`src/rtl/minitb_ahb_pkg.sv`:
```
// Shared AHB-lite encodings, slave FSM states and the latched data-phase
// descriptor used by the minitb AHB slave.
package minitb_ahb_pkg;

    typedef enum logic [1:0] {
        HTRANS_IDLE   = 2'b00,
        HTRANS_BUSY   = 2'b01,
        HTRANS_NONSEQ = 2'b10,
        HTRANS_SEQ    = 2'b11
    } htrans_e;

    typedef enum logic [1:0] {
        HRESP_OKAY  = 2'b00,
        HRESP_ERROR = 2'b01
    } hresp_e;

    typedef enum logic [2:0] {
        HSIZE_BYTE = 3'd0,
        HSIZE_HALF = 3'd1,
        HSIZE_WORD = 3'd2
    } hsize_e;

    typedef logic [1:0] state_t;
    localparam state_t ST_IDLE = 2'd0;
    localparam state_t ST_WAIT = 2'd1;
    localparam state_t ST_ERR1 = 2'd2;
    localparam state_t ST_ERR2 = 2'd3;

    // Only good transfers are latched; errors live entirely in the FSM.
    typedef struct packed {
        logic       valid;
        logic       write;
        logic [2:0] size;
    } xfer_t;

    function automatic logic [3:0] lane_en(input logic [1:0] lane, input logic [2:0] size);
        case (size)
            HSIZE_BYTE: return 4'b0001 << lane;
            HSIZE_HALF: return 4'b0011 << lane;
            default:    return 4'b1111;
        endcase
    endfunction

endpackage

```
`src/rtl/minitb_ahb_slave_mem.sv`:
```
// Byte-lane backing store: one synchronous write port with per-byte enables,
// one asynchronous word read port. Contents are never reset.
module minitb_ahb_slave_mem #(
    parameter int words     = 32,
    parameter int idxWidth  = 5,
    parameter int dataWidth = 32
) (
    input  logic                 hclk,
    input  logic                 we,
    input  logic [3:0]           be,
    input  logic [idxWidth-1:0]  waddr,
    input  logic [dataWidth-1:0] wdata,
    input  logic [idxWidth-1:0]  raddr,
    output logic [dataWidth-1:0] rdata
);

    for (genvar i = 0; i < 4; i++) begin : g_lane
        logic [7:0] lane_q [words];

        always_ff @(posedge hclk) begin
            if (we && be[i])
                lane_q[waddr] <= wdata[8*i +: 8];
        end

        assign rdata[8*i +: 8] = lane_q[raddr];
    end

endmodule

```
`src/rtl/minitb_ahb_slave.sv`:
```
// AHB-lite memory slave with configurable OKAY wait states, two-cycle ERROR
// response and pipelined address/data phases.
module minitb_ahb_slave
    import minitb_ahb_pkg::*;
#(
    parameter int addrWidth  = 8,
    parameter int dataWidth  = 32,
    parameter int memBytes   = 128,
    parameter int waitStates = 0
) (
    input  logic                 hclk,
    input  logic                 hresetn,
    input  logic                 hsel,
    input  logic [1:0]           htrans,
    input  logic [addrWidth-1:0] haddr,
    input  logic                 hwrite,
    input  logic [2:0]           hsize,
    input  logic [2:0]           hburst,
    input  logic                 hready,
    input  logic [dataWidth-1:0] hwdata,
    output logic                 hreadyout,
    output logic [1:0]           hresp,
    output logic [dataWidth-1:0] hrdata
);

    localparam int WORDS = memBytes / 4;
    localparam int IDXW  = (WORDS > 1) ? $clog2(WORDS) : 1;
    localparam logic [addrWidth:0] MEM_LIMIT = (addrWidth+1)'(memBytes);
    localparam logic [3:0] WS_LOAD = 4'((waitStates > 0) ? waitStates - 1 : 0);

    state_t               state;
    logic [3:0]           cnt;
    xfer_t                dp;
    logic [addrWidth-1:0] dp_addr;

    logic                 done, accept, bad, we, final_rd;
    logic [3:0]           be;
    logic [dataWidth-1:0] rdata;

    // A data phase completes on any edge where we present hreadyout=1.
    assign done      = (state == ST_IDLE) || (state == ST_ERR2);
    assign hreadyout = done;
    assign hresp     = ((state == ST_ERR1) || (state == ST_ERR2)) ? HRESP_ERROR : HRESP_OKAY;

    assign accept = hsel && hready && done &&
                    ((htrans == HTRANS_NONSEQ) || (htrans == HTRANS_SEQ));

    assign bad = ({1'b0, haddr} >= MEM_LIMIT) ||
                 (hsize > HSIZE_WORD) ||
                 ((hsize == HSIZE_HALF) && haddr[0]) ||
                 ((hsize == HSIZE_WORD) && (haddr[1:0] != 2'b00));

    // Writes land on the completing edge, so a read accepted on that same edge
    // sees the new word through the async read port one cycle later.
    assign we       = hresetn && dp.valid && dp.write && (state == ST_IDLE);
    assign final_rd = dp.valid && !dp.write && (state == ST_IDLE);
    assign be       = lane_en(dp_addr[1:0], dp.size);
    assign hrdata   = final_rd ? rdata : '0;

    always_ff @(posedge hclk) begin
        if (!hresetn) begin
            state   <= ST_IDLE;
            cnt     <= '0;
            dp      <= '0;
            dp_addr <= '0;
        end else begin
            case (state)
                ST_WAIT: begin
                    if (cnt == 4'd0)
                        state <= ST_IDLE;
                    else
                        cnt <= cnt - 4'd1;
                end
                ST_ERR1: state <= ST_ERR2;
                default: begin
                    dp <= '0;
                    if (accept) begin
                        dp_addr <= haddr;
                        if (bad) begin
                            state <= ST_ERR1;
                        end else begin
                            dp    <= '{valid: 1'b1, write: hwrite, size: hsize};
                            state <= (waitStates > 0) ? ST_WAIT : ST_IDLE;
                            cnt   <= WS_LOAD;
                        end
                    end else begin
                        state <= ST_IDLE;
                    end
                end
            endcase
        end
    end

    minitb_ahb_slave_mem #(
        .words    (WORDS),
        .idxWidth (IDXW),
        .dataWidth(dataWidth)
    ) u_mem (
        .hclk (hclk),
        .we   (we),
        .be   (be),
        .waddr(dp_addr[IDXW+1:2]),
        .wdata(hwdata),
        .raddr(dp_addr[IDXW+1:2]),
        .rdata(rdata)
    );

    logic unused_ok;
    assign unused_ok = ^{hburst, dp_addr};

endmodule

```
`config.mk`:
```
export PLATFORM = ihp-sg13g2
export DESIGN_NAME = minitb_ahb_slave
export DESIGN_NICKNAME = d
export VERILOG_FILES = /design/src/rtl/minitb_ahb_pkg.sv /design/src/rtl/minitb_ahb_slave_mem.sv /design/src/rtl/minitb_ahb_slave.sv
export SDC_FILE = /design/constraint.sdc
export NUM_CORES = 1
export LEC_CHECK = 0
export BUFFER_PORTS_ARGS = -buffer_cell sg13g2_buf_4
export CAP_MARGIN = 10
export CORE_ASPECT_RATIO = 1.2
export CORE_UTILIZATION = 62
export DETAILED_ROUTE_END_ITERATION = 8
export GPL_ROUTABILITY_DRIVEN = 1
export PLACE_DENSITY = 0.83
export RECOVER_POWER = 50
export SYNTH_ARGS = -nofsm -noshare
export SYNTH_HDL_FRONTEND = slang
export SYNTH_HIERARCHICAL = 1
export SYNTH_SLANG_ARGS = --single-unit
```
`constraint.sdc`:
```
create_clock -name hclk -period 1.87 [get_ports hclk]
set_clock_uncertainty 0.05 [all_clocks]
set_input_delay 0.374 -clock hclk [delete_from_list [all_inputs] [get_ports hclk]]
set_output_delay 0.374 -clock hclk [all_outputs]
set_load 0.03 [all_outputs]
```
==> results of run 1 <==
## registers in the layout, indices dropped and copies added (netlist names)
signal,count
cnt,4
dp,4
dp_addr,7
state,2
u_mem/g_lane.lane_q,1024
## per-layer routing
layer,up-vias,track usage,wire length (µm)
Metal3,577,0.188,70900
Metal5,-,0,70
Metal2,13500,0.315,94100
Metal1,14600,-,-
Metal4,6,0.00375,4710
## area by class of cell
| cell class | count | area [µm²] |
|---|---|---|
| Clock buffer | 184 | 8350 |
| Clock inverter | 1 | 5.44 |
| Fill cell | 5078 | 35500 |
| Inverter | 10 | 61.7 |
| Multi-Input combinational cell | 1722 | 34300 |
| Sequential cell | 1041 | 51000 |
| Tie cell | 1042 | 7560 |
| Timing Repair Buffer | 612 | 8340 |
## stage by stage
stage / setup slack (ps) / hold slack, ps / cell area [µm²] / utilization / instances
6_report: -402 / 106 / 110000 / 0.755 / 4612
2_1_floorplan: 172 / 219 / 98400 / - / 4213
5_1_grt: -546 / 28.5 / 110000 / 0.755 / 4612
4_1_cts: -459 / 37.0 / 110000 / 0.755 / 4592
3_3_place_gp: -39.8 / 240 / 101000 / 0.694 / 4403
3_5_place_dp: -351 / 248 / 101000 / 0.695 / 4404
## repair_timing
| action | CTS | global route |
|---|---|---|
| setup buffers | 3 | 20 |
| gates resized for setup | 45 | 37 |
| pin swaps | 7 | 12 |
| setup endpoints to repair | 48 | 269 |
## cell families (layout without fill, tap and decap cells)
| group | Yosys count | count (layout) |
|---|---|---|
| other | 3 | 1042 |
| muxes | 1385 | 1385 |
| DFF | 1041 | 1041 |
| xor gates and xnor gates | 1 | 1 |
| buffers and inverters | 408 | 807 |
| and+or+nand+nor | 293 | 293 |
| AOI/OAI and AO/OA | 43 | 43 |
## worst reg2reg max path: cells and delay by family (launching register included)
family                 cells  stage delay [ps]
buffers and inverters      6              910
AND/OR/NAND/NOR            3              590
flip-flops                 1              210
multiplexers               1              190
## synth_stat cells, types with 7 or more instances
cell / number / share of area
dfrbpq_1: 1041 / 0.56
buf_2: 57 / 0.0057
nand4_1: 7 / 0.00084
buf_8: 93 / 0.024
nand2_1: 44 / 0.0035
nand2b_1: 8 / 0.00080
buf_4: 110 / 0.018
mux4_1: 303 / 0.13
mux2_1: 1082 / 0.22
inv_1: 8 / 0.00048
buf_1: 134 / 0.011
o21ai_1: 13 / 0.0013
nor2_2: 28 / 0.0034
a21oi_1: 16 / 0.0016
nor2_1: 85 / 0.0068
nor2b_1: 10 / 0.0010
nand3_1: 16 / 0.0016
and2_1: 43 / 0.0043
nand2_2: 20 / 0.0024
## path summary, 6_finish.rpt
check	start	to	slack [ps]	cells after the start
min	haddr[2]	dp_addr[2]	110	3
max	dp_addr[4]	hrdata[15]	-400	8
max reg2reg	dp_addr[3]	u_mem/g_lane[0].lane_q[12][6]	-190	10
min reg2reg	cnt[3]	cnt[3]	250	2
## power breakdown
group	switching, W	internal [W]	total [W]
clock network	0.00685	0.0143	0.0212
registers	0.00000972	0.0302	0.0302
logic	0.000827	0.000755	0.00158
total	0.00769	0.0453	0.0529
==> results by group, run 1 <==
Outcome
  – Failing checks: fanout limit, setup timing
  – Outcome: finished with violations

Critical path
  – Slowest CP cell: mux4_1
  – WS Path Type: reg -> out
  – Delay of the slowest cell on the worst path: 280 ps
  – CP Launch Type: flip-flop
  – Buf/Inv on CP: 4
  – CP arrival: 1850 ps
  – CP Cell Sequence: buf_8 -> buf_16 -> buf_16 -> mux4_1 -> mux2_1 -> mux4_1 -> and2_1 -> buf_4
  – Required @ worst endpoint: 1450 ps
  – Delay-heaviest family, CP: multiplexers
  – Critical Path Fanout Max: 8
  – CP Capture Type: output pin

CTS
  – Num CTS Buffers: 180
  – Clock sink total: 1041
  – Longest Clk Path Bufs: 4
  – H-tree levels: 5
  – Hold Buf Count CTS: 0
  – Root Buffer: buf_16
  – CTS tree: built
  – Clk Latency, worst-skew pair: 410 ps
  – Clock-pin slew of the registers on the worst-case setup and hold paths: 20 ps

Global route
  – GRT Util Overall: 0.124
  – Number of global-route vias before repair: 31000
  – Initial antenna violation count: 0
  – Remaining Overflow, GRT: 0
  – Global-route wire length before repair: 250000 µm
  – Largest net degree at the start of global routing: 17

Flow run
  – Max_cap viols: 0

Synth
  – Synth Instances: 3174
  – Synthesized area: 90800 µm²
  – Seq/Total Area, Yosys: 0.561
  – Xor/xnor share of the synthesized area: 0.000160
  – Main combinational cell family by area after synthesis: multiplexers
  – Top_reg_cell synth: dfrbpq_1
  – Avg Cell Area, Syn: 28.6 µm²
  – Mux contribution to synthesized area: 0.343
  – Compound-Gate Fraction of Synth Area: 0.00491
  – YS warnings: 4
  – FF+latch count, synth: 1041
  – Simple-Gate Fraction of Synth Area: 0.0291
  – Synth cell types: 40

Layout
  – Ant. Diodes: 0
  – Most frequent cells in the layout: mux2_1, tiehi, dfrbpq_1, mux4_1, buf_1
  – Synth-to-layout area growth: 20.6%
  – Fin nets: 4662
  – Share of layout cells above drive strength 1: 0.134
  – Commonest non-fill, non-tap cell in the layout: mux2_1

Floorplan
  – Num ports: 88
  – Tapcells: 0
  – Die ar.: 175000 µm²
  – Die W: 384 µm
  – Std-Cell Rows: 110
  – Die height: 454 µm
  – Starting density of the core: 0.626
  – Core area: 145000 µm²

Hold path
  – Worst hold path type: in -> reg

Route
  – Initial drt markers: 1626
  – Total Wirelength: 170000 µm
  – Via/cell ratio: 6.21
  – DRC violations left: 0
  – Detailed-router iteration count before antenna repair: 5
  – ANT nets after route: 0
  – Routed WL per cell: 36.8 µm
  – Routed via count: 28600

Timing
  – Worst slew pin tran: 463 ps
  – Min cycle time layout: 2270 ps
  – Peak Freq: 440 MHz
  – RSZ-0062 raised after global routing: yes
  – TNS Setup: -38280 ps
  – Hold Vio Cnt, Final: 0
  – Max transition margin: 0.815
  – Post-route setup slack: -402 ps
  – Final Slew Violations: 0
  – Final setup vio count: 470
  – Period utilization: 1.21
  – Max-fanout violation count: 1

Placed design
  – Post-DP HPWL: 118000 µm
  – Gpl congestion: 0.480
  – Port Buf Inserts: 82

Power and ir drop
  – Lkg Pwr: 3160 nW
  – Overall power: 0.0529 W
  – Max VDD drop: 20.1 mV
  – PD cells: 483 nW/µm²
Power figures use the tool's default switching activity.
==> run 2, diff against run 1 <==
--- a/config.mk
+++ b/config.mk
@@ -8,12 +8,12 @@
 export BUFFER_PORTS_ARGS = -buffer_cell sg13g2_buf_4
 export CAP_MARGIN = 10
 export CORE_ASPECT_RATIO = 1.2
-export CORE_UTILIZATION = 62
+export CORE_MARGIN = 20
+export CORE_UTILIZATION = 61
 export DETAILED_ROUTE_END_ITERATION = 8
 export GPL_ROUTABILITY_DRIVEN = 1
-export PLACE_DENSITY = 0.83
+export PLACE_DENSITY_LB_ADDON = 0.08
 export RECOVER_POWER = 50
 export SYNTH_ARGS = -nofsm -noshare
 export SYNTH_HDL_FRONTEND = slang
-export SYNTH_HIERARCHICAL = 1
 export SYNTH_SLANG_ARGS = --single-unit
==> results by group, run 2 <==
Critical path
  – CP Cell Sequence: buf_16 -> buf_2 -> buf_16 -> buf_16 -> buf_16 -> buf_16 -> mux4_1 -> mux2_1 -> o21ai_1 -> a221oi_1 -> buf_4 (was buf_8 -> buf_16 -> buf_16 -> mux4_1 -> mux2_1 -> mux4_1 -> and2_1 -> buf_4)
  – Reg2reg setup slack: -10 ps (was -190 ps)
  – Most used cell, CP: buf_16
  – CP arrival: 1800 ps (was 1850 ps)
  – CP Launch Type: flip-flop (unchanged)
  – Critical Path Fanout Max: 8 (unchanged)
  – WS Path Type: reg -> out (unchanged)
  – Required @ worst endpoint: 1450 ps (about the same)
  – Crit path to: hrdata[29] (was hrdata[15])
  – Slowest CP cell: dfrbpq_2 (was mux4_1)
  – R2r worst-path depth: 10 (unchanged)
  – Worst flop-to-flop path endpoint: u_mem.g_lane[1].lane_q[24][3] (was u_mem/g_lane[0].lane_q[12][6])
  – FF-to-FF Start: state[1] (was dp_addr[3])
  – Delay of the slowest cell on the worst path: 200 ps (was 280 ps)
  – CP Capture Type: output pin (unchanged)

Global route
  – Largest net degree at the start of global routing: 17 (unchanged)
  – GRT Metal2 Usage: 0.311 (was 0.315)
  – Number of global-route vias before repair: 31700 (was 31000)
  – GR Layer Usage Metal4: 0.00177 (was 0.00375)
  – Initial antenna violation count: 0 (unchanged)
  – Global-route wire length before repair: 253000 µm (was 250000 µm)
  – GRT Util Overall: 0.123 (was 0.124)
  – Remaining Overflow, GRT: 0 (unchanged)
  – Metal3 GRT Util: 0.192 (was 0.188)
  – GRT Max-Usage Layer: Metal2 (unchanged)

Layout
  – Synth-to-layout area growth: 22.9% (was 20.6%)
  – Largest regs: u_mem.g_lane.lane_q: 1024 flops, dp_addr: 7 flops (was u_mem/g_lane.lane_q: 1024 flops, dp_addr: 7 flops)
  – Share of layout cells above drive strength 1: 0.138 (was 0.134)
  – Most frequent cells in the layout: tiehi, dfrbpq_1, mux2_1, buf_1, mux4_1 (was mux2_1, tiehi, dfrbpq_1, mux4_1, buf_1)
  – Biggest register: u_mem.g_lane.lane_q (was u_mem/g_lane.lane_q)
  – Ant. Diodes: 0 (unchanged)
  – Number of fill cells in the layout: 5305 (was 5078)
  – Max FFs per register: 1024 (unchanged)
  – Commonest non-fill, non-tap cell in the layout: tiehi (was mux2_1)
  – Fin nets: 4854 (was 4662)

Synth
  – Synthesized area: 89500 µm² (was 90800 µm²)
  – FF+latch count, synth: 1046 (was 1041)
  – Count leader, synth: dfrbpq_1 (was mux2_1)
  – Synth Instances: 3300 (was 3174)
  – Synth cell types: 36 (was 40)
  – YS warnings: 1 (was 4)
  – Area share of the largest cell type after synthesis: 0.573 (was 0.561)
  – Top cell type by total area after synthesis: dfrbpq_1 (unchanged)
  – Avg Cell Area, Syn: 27.1 µm² (was 28.6 µm²)
  – Seq/Total Area, Yosys: 0.573 (was 0.561)
  – Top_reg_cell synth: dfrbpq_1 (unchanged)
  – Largest cells by area after synthesis: dfrbpq_1, mux2_1, mux4_1 (unchanged)
  – Most frequent cells after synthesis: dfrbpq_1, mux2_1, mux4_1 (was mux2_1, dfrbpq_1, mux4_1)

Hold path
  – Worst hold path type: in -> reg (unchanged)
  – Hold Startpoint: hresetn (was haddr[2])

Route
  – Via/cell ratio: 6.15 (was 6.21)
  – Routed WL per cell: 35.8 µm (was 36.8 µm)
  – Routed via count: 29500 (was 28600)
  – ANT nets after route: 0 (unchanged)
  – Detailed-router iteration count before antenna repair: 5 (unchanged)
  – DRC violations left: 0 (unchanged)
  – Initial drt markers: 1569 (was 1626)
  – Total Wirelength: 172000 µm (was 170000 µm)

Timing
  – TNS Setup: -9030 ps (was -38280 ps)
  – Post-route setup slack: -352 ps (was -402 ps)
  – Period utilization: 1.19 (was 1.21)
  – Final setup vio count: 34 (was 470)
  – Max transition margin: 0.822 (was 0.815)
  – Peak Freq: 450 MHz (was 440 MHz)
  – Hold slack: 81.4 ps (was 106 ps)
  – Worst slew pin tran: 447 ps (was 463 ps)
  – Min cycle time layout: 2220 ps (was 2270 ps)
  – RSZ-0062 raised after global routing: yes (unchanged)
  – Max-fanout violation count: 1 (unchanged)
  – Final Slew Violations: 0 (unchanged)
  – Hold Vio Cnt, Final: 0 (unchanged)

Power and ir drop
  – Lkg Pwr: 3130 nW (was 3160 nW)
  – Sequential share of power: 0.572 (was 0.570)
  – Overall power: 0.0530 W (was 0.0529 W)
  – NetSw: 0.00774 W (was 0.00769 W)
  – Internal power: 0.0453 W (about the same)
  – Switching Share: 0.146 (was 0.145)
  – Clock Power Share: 0.398 (was 0.400)
  – PD cells: 482 nW/µm² (was 483 nW/µm²)
  – Comb power frac: 0.030 (about the same)
  – Max VDD drop: 10.4 mV (was 20.1 mV)

Flow run
  – Max_cap viols: 0 (unchanged)

Floorplan
  – Die W: 390 µm (was 384 µm)
  – Num ports: 88 (unchanged)
  – Starting density of the core: 0.616 (was 0.626)
  – Tapcells: 0 (unchanged)
  – Core area: 145000 µm² (about the same)
  – Die height: 460 µm (was 454 µm)
  – Std-Cell Rows: 110 (unchanged)
  – Die ar.: 179000 µm² (was 175000 µm²)

CTS
  – H-tree levels: 5 (unchanged)
  – Root Buffer: buf_16 (unchanged)
  – Clock-pin slew of the registers on the worst-case setup and hold paths: 20 ps (about the same)
  – CTS tree: built (unchanged)
  – Clock sink total: 1046 (was 1041)
  – Clk Latency, worst-skew pair: 410 ps (about the same)
  – Hold Buf Count CTS: 0 (unchanged)
  – Longest Clk Path Bufs: 4 (unchanged)
  – Num CTS Buffers: 180 (unchanged)

Placed design
  – Gpl congestion: 0.494 (was 0.480)
  – Post-DP HPWL: 128000 µm (was 118000 µm)
  – Port Buf Inserts: 82 (unchanged)
  – Pre-CTS setup slack: -137 ps (was -351 ps)

Outcome
  – Outcome: finished with violations (unchanged)
  – Failing checks: fanout limit, setup timing (unchanged)
-- run 2: cell types whose count changed after synthesis, moves of 18 or more --
cell      delta
a22oi_1     +44
and2_1      -23
buf_4       +58
buf_8       -72
mux2_1      -40
mux4_1      -46
nand2_1    +111
nand2_2     -18
nand2b_1    +37
nor2_1      -49
o21ai_1     +62
-- run 2: cells by family (layout without fill, tap and decap cells) --
| kind of cell | Yosys count | after routing | synth area share |
|---|---|---|---|
| other | 2 | 1047 | 0.000162 |
| AO/OA/AOI/OAI | 182 | 182 | 0.0211 |
| flip-flops | 1046 | 1046 | 0.573 |
| XOR/XNOR | 2 | 2 | 0.000324 |
| AND/OR/NAND/NOR | 344 | 344 | 0.0323 |
| buffers and inverters | 425 | 883 | 0.0527 |
| multiplexers | 1299 | 1299 | 0.321 |
-- run 2: how the worst min path moves through the flow --
stage / endpoint / depth (start not counted)
final: state[1] / 3
after floorplan: cnt[3] / 2
after CTS: state[1] / 3
after global placement: cnt[3] / 2
after global routing: state[1] / 3
after detailed placement: cnt[3] / 2
-- run 2: layout make-up --
| class | instances | area (µm²) | area share |
|---|---|---|---|
| multi-input cells | 1827 | 33600 | 0.306 |
| repair buffers | 674 | 9020 | 0.0821 |
| clock inverters | 1 | 7.26 | 0.0000660 |
| inverters | 25 | 143 | 0.00130 |
| tie cells | 1047 | 7600 | 0.0691 |
| clock buffers | 183 | 8300 | 0.0755 |
| flip-flops and latches | 1046 | 51200 | 0.466 |
-- run 2: worst max-delay path: cells and delay by family, from the launching register on --
family / cells / cell delay [ps]
compound gates: 2 / 270
mux: 2 / 250
flops: 1 / 200
buf+inv: 7 / 670
-- run 2: power by group through the flow --
stage,logic (W),registers (W),clock network (W)
after floorplan,0.00100,0.0306,0
after global placement,0.00142,0.0306,0
after detailed placement,0.00143,0.0306,0
after CTS,0.00150,0.0303,0.0211
after global routing,0.00171,0.0303,0.0219
final,0.00159,0.0303,0.0211
-- run 2: metal layers --
metal	wire [µm]	up-vias
Metal1	-	15000
Metal2	94100	13900
Metal3	73400	562
Metal4	4160	14
Metal5	176	-
-- run 2: metrics by stage --
step | util | instance area [µm²] | cells
after floorplan | - | 97100 | 4345
after global placement | 0.686 | 99700 | 4588
after detailed placement | 0.686 | 99700 | 4589
after CTS | 0.752 | 109000 | 4784
after global routing | 0.757 | 110000 | 4803
final | 0.757 | 110000 | 4803
-- run 2: timing repair --
| action | in CTS | in global routing |
|---|---|---|
| setup buffers | 11 | 22 |
| pin swaps | 51 | 54 |
| resized for setup | 131 | 80 |
| endpoints found under the setup margin | 32 | 86 |
==> run 3, diff against run 2 <==
--- a/config.mk
+++ b/config.mk
@@ -5,13 +5,15 @@
 export SDC_FILE = /design/constraint.sdc
 export NUM_CORES = 1
 export LEC_CHECK = 0
+export ABC_AREA = 1
 export BUFFER_PORTS_ARGS = -buffer_cell sg13g2_buf_4
 export CAP_MARGIN = 10
 export CORE_ASPECT_RATIO = 1.2
 export CORE_MARGIN = 20
-export CORE_UTILIZATION = 61
+export CORE_UTILIZATION = 62
 export DETAILED_ROUTE_END_ITERATION = 8
 export GPL_ROUTABILITY_DRIVEN = 1
+export GPL_TIMING_DRIVEN = 0
 export PLACE_DENSITY_LB_ADDON = 0.08
 export RECOVER_POWER = 50
 export SYNTH_ARGS = -nofsm -noshare
==> results by group, run 3 <==
Power and ir drop
  – Max VDD drop: 27.5 mV (was 10.4 mV)
  – Lkg Pwr: 3210 nW (was 3130 nW)
  – PD cells: 437 nW/µm² (was 482 nW/µm²)

Timing
  – RSZ-0062 raised after global routing: yes (unchanged)
  – Final setup vio count: 867 (was 34)
  – Period utilization: 1.48 (was 1.19)
  – Max transition margin: 0.753 (was 0.822)
  – Hold slack: 117 ps (was 81.4 ps)
  – Hold Vio Cnt, Final: 0 (unchanged)
  – TNS Setup: -145400 ps (was -9030 ps)
  – Peak Freq: 362 MHz (was 450 MHz)
  – Min cycle time layout: 2760 ps (was 2220 ps)
  – Worst slew pin tran: 620 ps (was 447 ps)
  – Post-route setup slack: -891 ps (was -352 ps)
  – Max-fanout violation count: 1 (unchanged)
  – Final Slew Violations: 0 (unchanged)

Critical path
  – WS Path Type: reg -> out (unchanged)
  – CP Capture Type: output pin (unchanged)
  – CP arrival: 2340 ps (was 1800 ps)
  – Critical Path Fanout Max: 8 (unchanged)
  – Required @ worst endpoint: 1450 ps (about the same)
  – R2r worst-path depth: 9 (was 10)
  – CP Launch Type: flip-flop (unchanged)

Layout
  – Fin nets: 8189 (was 4854)
  – Most frequent cells in the layout: nand2_1, o21ai_1, tiehi, dfrbpq_1, nand3_1 (was tiehi, dfrbpq_1, mux2_1, buf_1, mux4_1)
  – Share of layout cells above drive strength 1: 0.180 (was 0.138)
  – FF+latch area: 51200 µm² (unchanged)
  – Synth-to-layout area growth: 27.7% (was 22.9%)
  – Largest regs: u_mem.g_lane.lane_q: 1024 flops, dp_addr: 7 flops (unchanged)
  – Max FFs per register: 1024 (unchanged)
  – Commonest non-fill, non-tap cell in the layout: nand2_1 (was tiehi)
  – Number of fill cells in the layout: 5967 (was 5305)
  – Multi-input logic area: 37300 µm² (was 33600 µm²)
  – Biggest register: u_mem.g_lane.lane_q (unchanged)

Floorplan
  – Tapcells: 0 (unchanged)
  – Die W: 410 µm (was 390 µm)
  – Die ar.: 199000 µm² (was 179000 µm²)
  – Num ports: 88 (unchanged)
  – Die height: 484 µm (was 460 µm)
  – Starting density of the core: 0.629 (was 0.616)
  – Core area: 162000 µm² (was 145000 µm²)
  – Std-Cell Rows: 116 (was 110)

CTS
  – H-tree levels: 5 (unchanged)
  – Clock sink total: 1046 (unchanged)
  – Hold Buf Count CTS: 0 (unchanged)
  – CTS tree: built (unchanged)
  – Root Buffer: buf_16 (unchanged)
  – Clock-pin slew of the registers on the worst-case setup and hold paths: 30 ps (was 20 ps)
  – Clk Latency, worst-skew pair: 400 ps (was 410 ps)
  – Longest Clk Path Bufs: 4 (unchanged)
  – Num CTS Buffers: 180 (unchanged)

Route
  – Routed WL per cell: 48.5 µm (was 35.8 µm)
  – Routed via count: 57900 (was 29500)
  – Via/cell ratio: 7.11 (was 6.15)
  – Detailed-router iteration count before antenna repair: 7 (was 5)
  – Initial drt markers: 8152 (was 1569)
  – ANT nets after route: 0 (unchanged)
  – Total Wirelength: 395000 µm (was 172000 µm)
  – DRC violations left: 0 (unchanged)

Outcome
  – Outcome: finished with violations (unchanged)
  – Failing checks: fanout limit, setup timing (unchanged)

Global route
  – GRT Util Overall: 0.239 (was 0.123)
  – Largest net degree at the start of global routing: 17 (unchanged)
  – Remaining Overflow, GRT: 0 (unchanged)
  – Global-route wire length before repair: 498000 µm (was 253000 µm)
  – Initial antenna violation count: 1 (was 0)
  – Number of global-route vias before repair: 50300 (was 31700)

Placed design
  – Gpl congestion: 0.598 (was 0.494)
  – Post-DP HPWL: 291000 µm (was 128000 µm)
  – Port Buf Inserts: 81 (was 82)

Synth
  – Area share of the largest cell type after synthesis: 0.502 (was 0.573)
  – Synth Instances: 6265 (was 3300)
  – Synthesized area: 102000 µm² (was 89500 µm²)
  – Most frequent cells after synthesis: nand2_1, o21ai_1, dfrbpq_1 (was dfrbpq_1, mux2_1, mux4_1)
  – Top_reg_cell synth: dfrbpq_1 (unchanged)
  – FF+latch count, synth: 1046 (unchanged)
  – Avg Cell Area, Syn: 16.3 µm² (was 27.1 µm²)
  – Seq/Total Area, Yosys: 0.502 (was 0.573)
  – Count leader, synth: nand2_1 (was dfrbpq_1)
  – Largest cells by area after synthesis: dfrbpq_1, o21ai_1, nand2_1 (was dfrbpq_1, mux2_1, mux4_1)
  – Synth cell types: 30 (was 36)
  – Top cell type by total area after synthesis: dfrbpq_1 (unchanged)
  – YS warnings: 1 (unchanged)

Hold path
  – Worst hold path type: in -> reg (unchanged)
  – Hold Crit Depth: 3 (unchanged)

Flow run
  – Max_cap viols: 0 (unchanged)
==> run 3: area by class of cell <==
class                           instances  share of cell area
Sequential cell                      1046               0.394
Multi-Input combinational cell       4282               0.286
Buffer                                614              0.0982
Timing Repair Buffer                  650              0.0866
Clock buffer                          183              0.0637
Tie cell                             1047              0.0583
Inverter                              315              0.0134
Clock inverter                          1           0.0000557
Antenna cell                            1           0.0000418
==> run 3: metrics by stage <==
step | std cells | utilization | setup slack [ps] | power [W] | area, µm²
6_report | 8139 | 0.803 | -891 | 0.0569 | 130000
5_1_grt | 8138 | 0.803 | -923 | 0.0573 | 130000
4_1_cts | 8065 | 0.794 | -730 | 0.0557 | 129000
3_5_place_dp | 7840 | 0.703 | -1710 | 0.0339 | 114000
3_3_place_gp | 7391 | 0.683 | -584 | 0.0335 | 111000
2_1_floorplan | 7310 | - | 356 | 0.0321 | 110000
==> run 3: worst paths after layout <==
check	from	end	slack [ps]
worst min-delay path	hsize[0]	dp[0]	120
worst max register to register	dp_addr[4]	u_mem.g_lane[3].lane_q[31][6]	-460
worst max-delay path	flip-flop	hrdata[12]	-890
worst min register to register	u_mem.g_lane[0].lane_q[3][3]	u_mem.g_lane[0].lane_q[3][3]	230
==> run 3: cells by family (layout without fill, tap and decap cells) <==
logic type | Yosys count | count (layout) | synth area share
other cells | 2 | 1048 | 0.000142
compound gates | 1400 | 1400 | 0.125
buf+inv | 935 | 1763 | 0.135
xor+xnor | 3 | 3 | 0.000427
simple gates | 2879 | 2879 | 0.238
flops | 1046 | 1046 | 0.502
==> run 3: critical path, cell delays in order, from the launching register on <==
cell	delay, ps
dfrbpq_2	270
inv_4	90
buf_16	100
buf_1	70
buf_4	110
buf_8	110
nand2_1	70
nand3_1	80
nand3_1	240
nand2_1	170
nand2_1	140
nand3_1	80
nand2_2	110
nor2_2	160
buf_8	130
==> run 3: per-layer routing <==
metal | GRT usage | routed length, µm
Metal4 | 0.127 | 89000
Metal3 | 0.342 | 150000
Metal2 | 0.491 | 144000
Metal5 | 0.0176 | 11800
==> run 3: report_power, final <==
part / switching, W / internal, W
logic: 0.00310 / 0.00160
clock network: 0.00755 / 0.0143
registers: 0.0000115 / 0.0303
total: 0.0107 / 0.0462
==> run 3: what timing repair did <==
item	CTS	global route
gates resized for setup	892	248
endpoints found under the setup margin	448	433
setup buffers	44	79
endpoints found under the hold margin	0	0
cloned	0	0
pin swaps	134	140
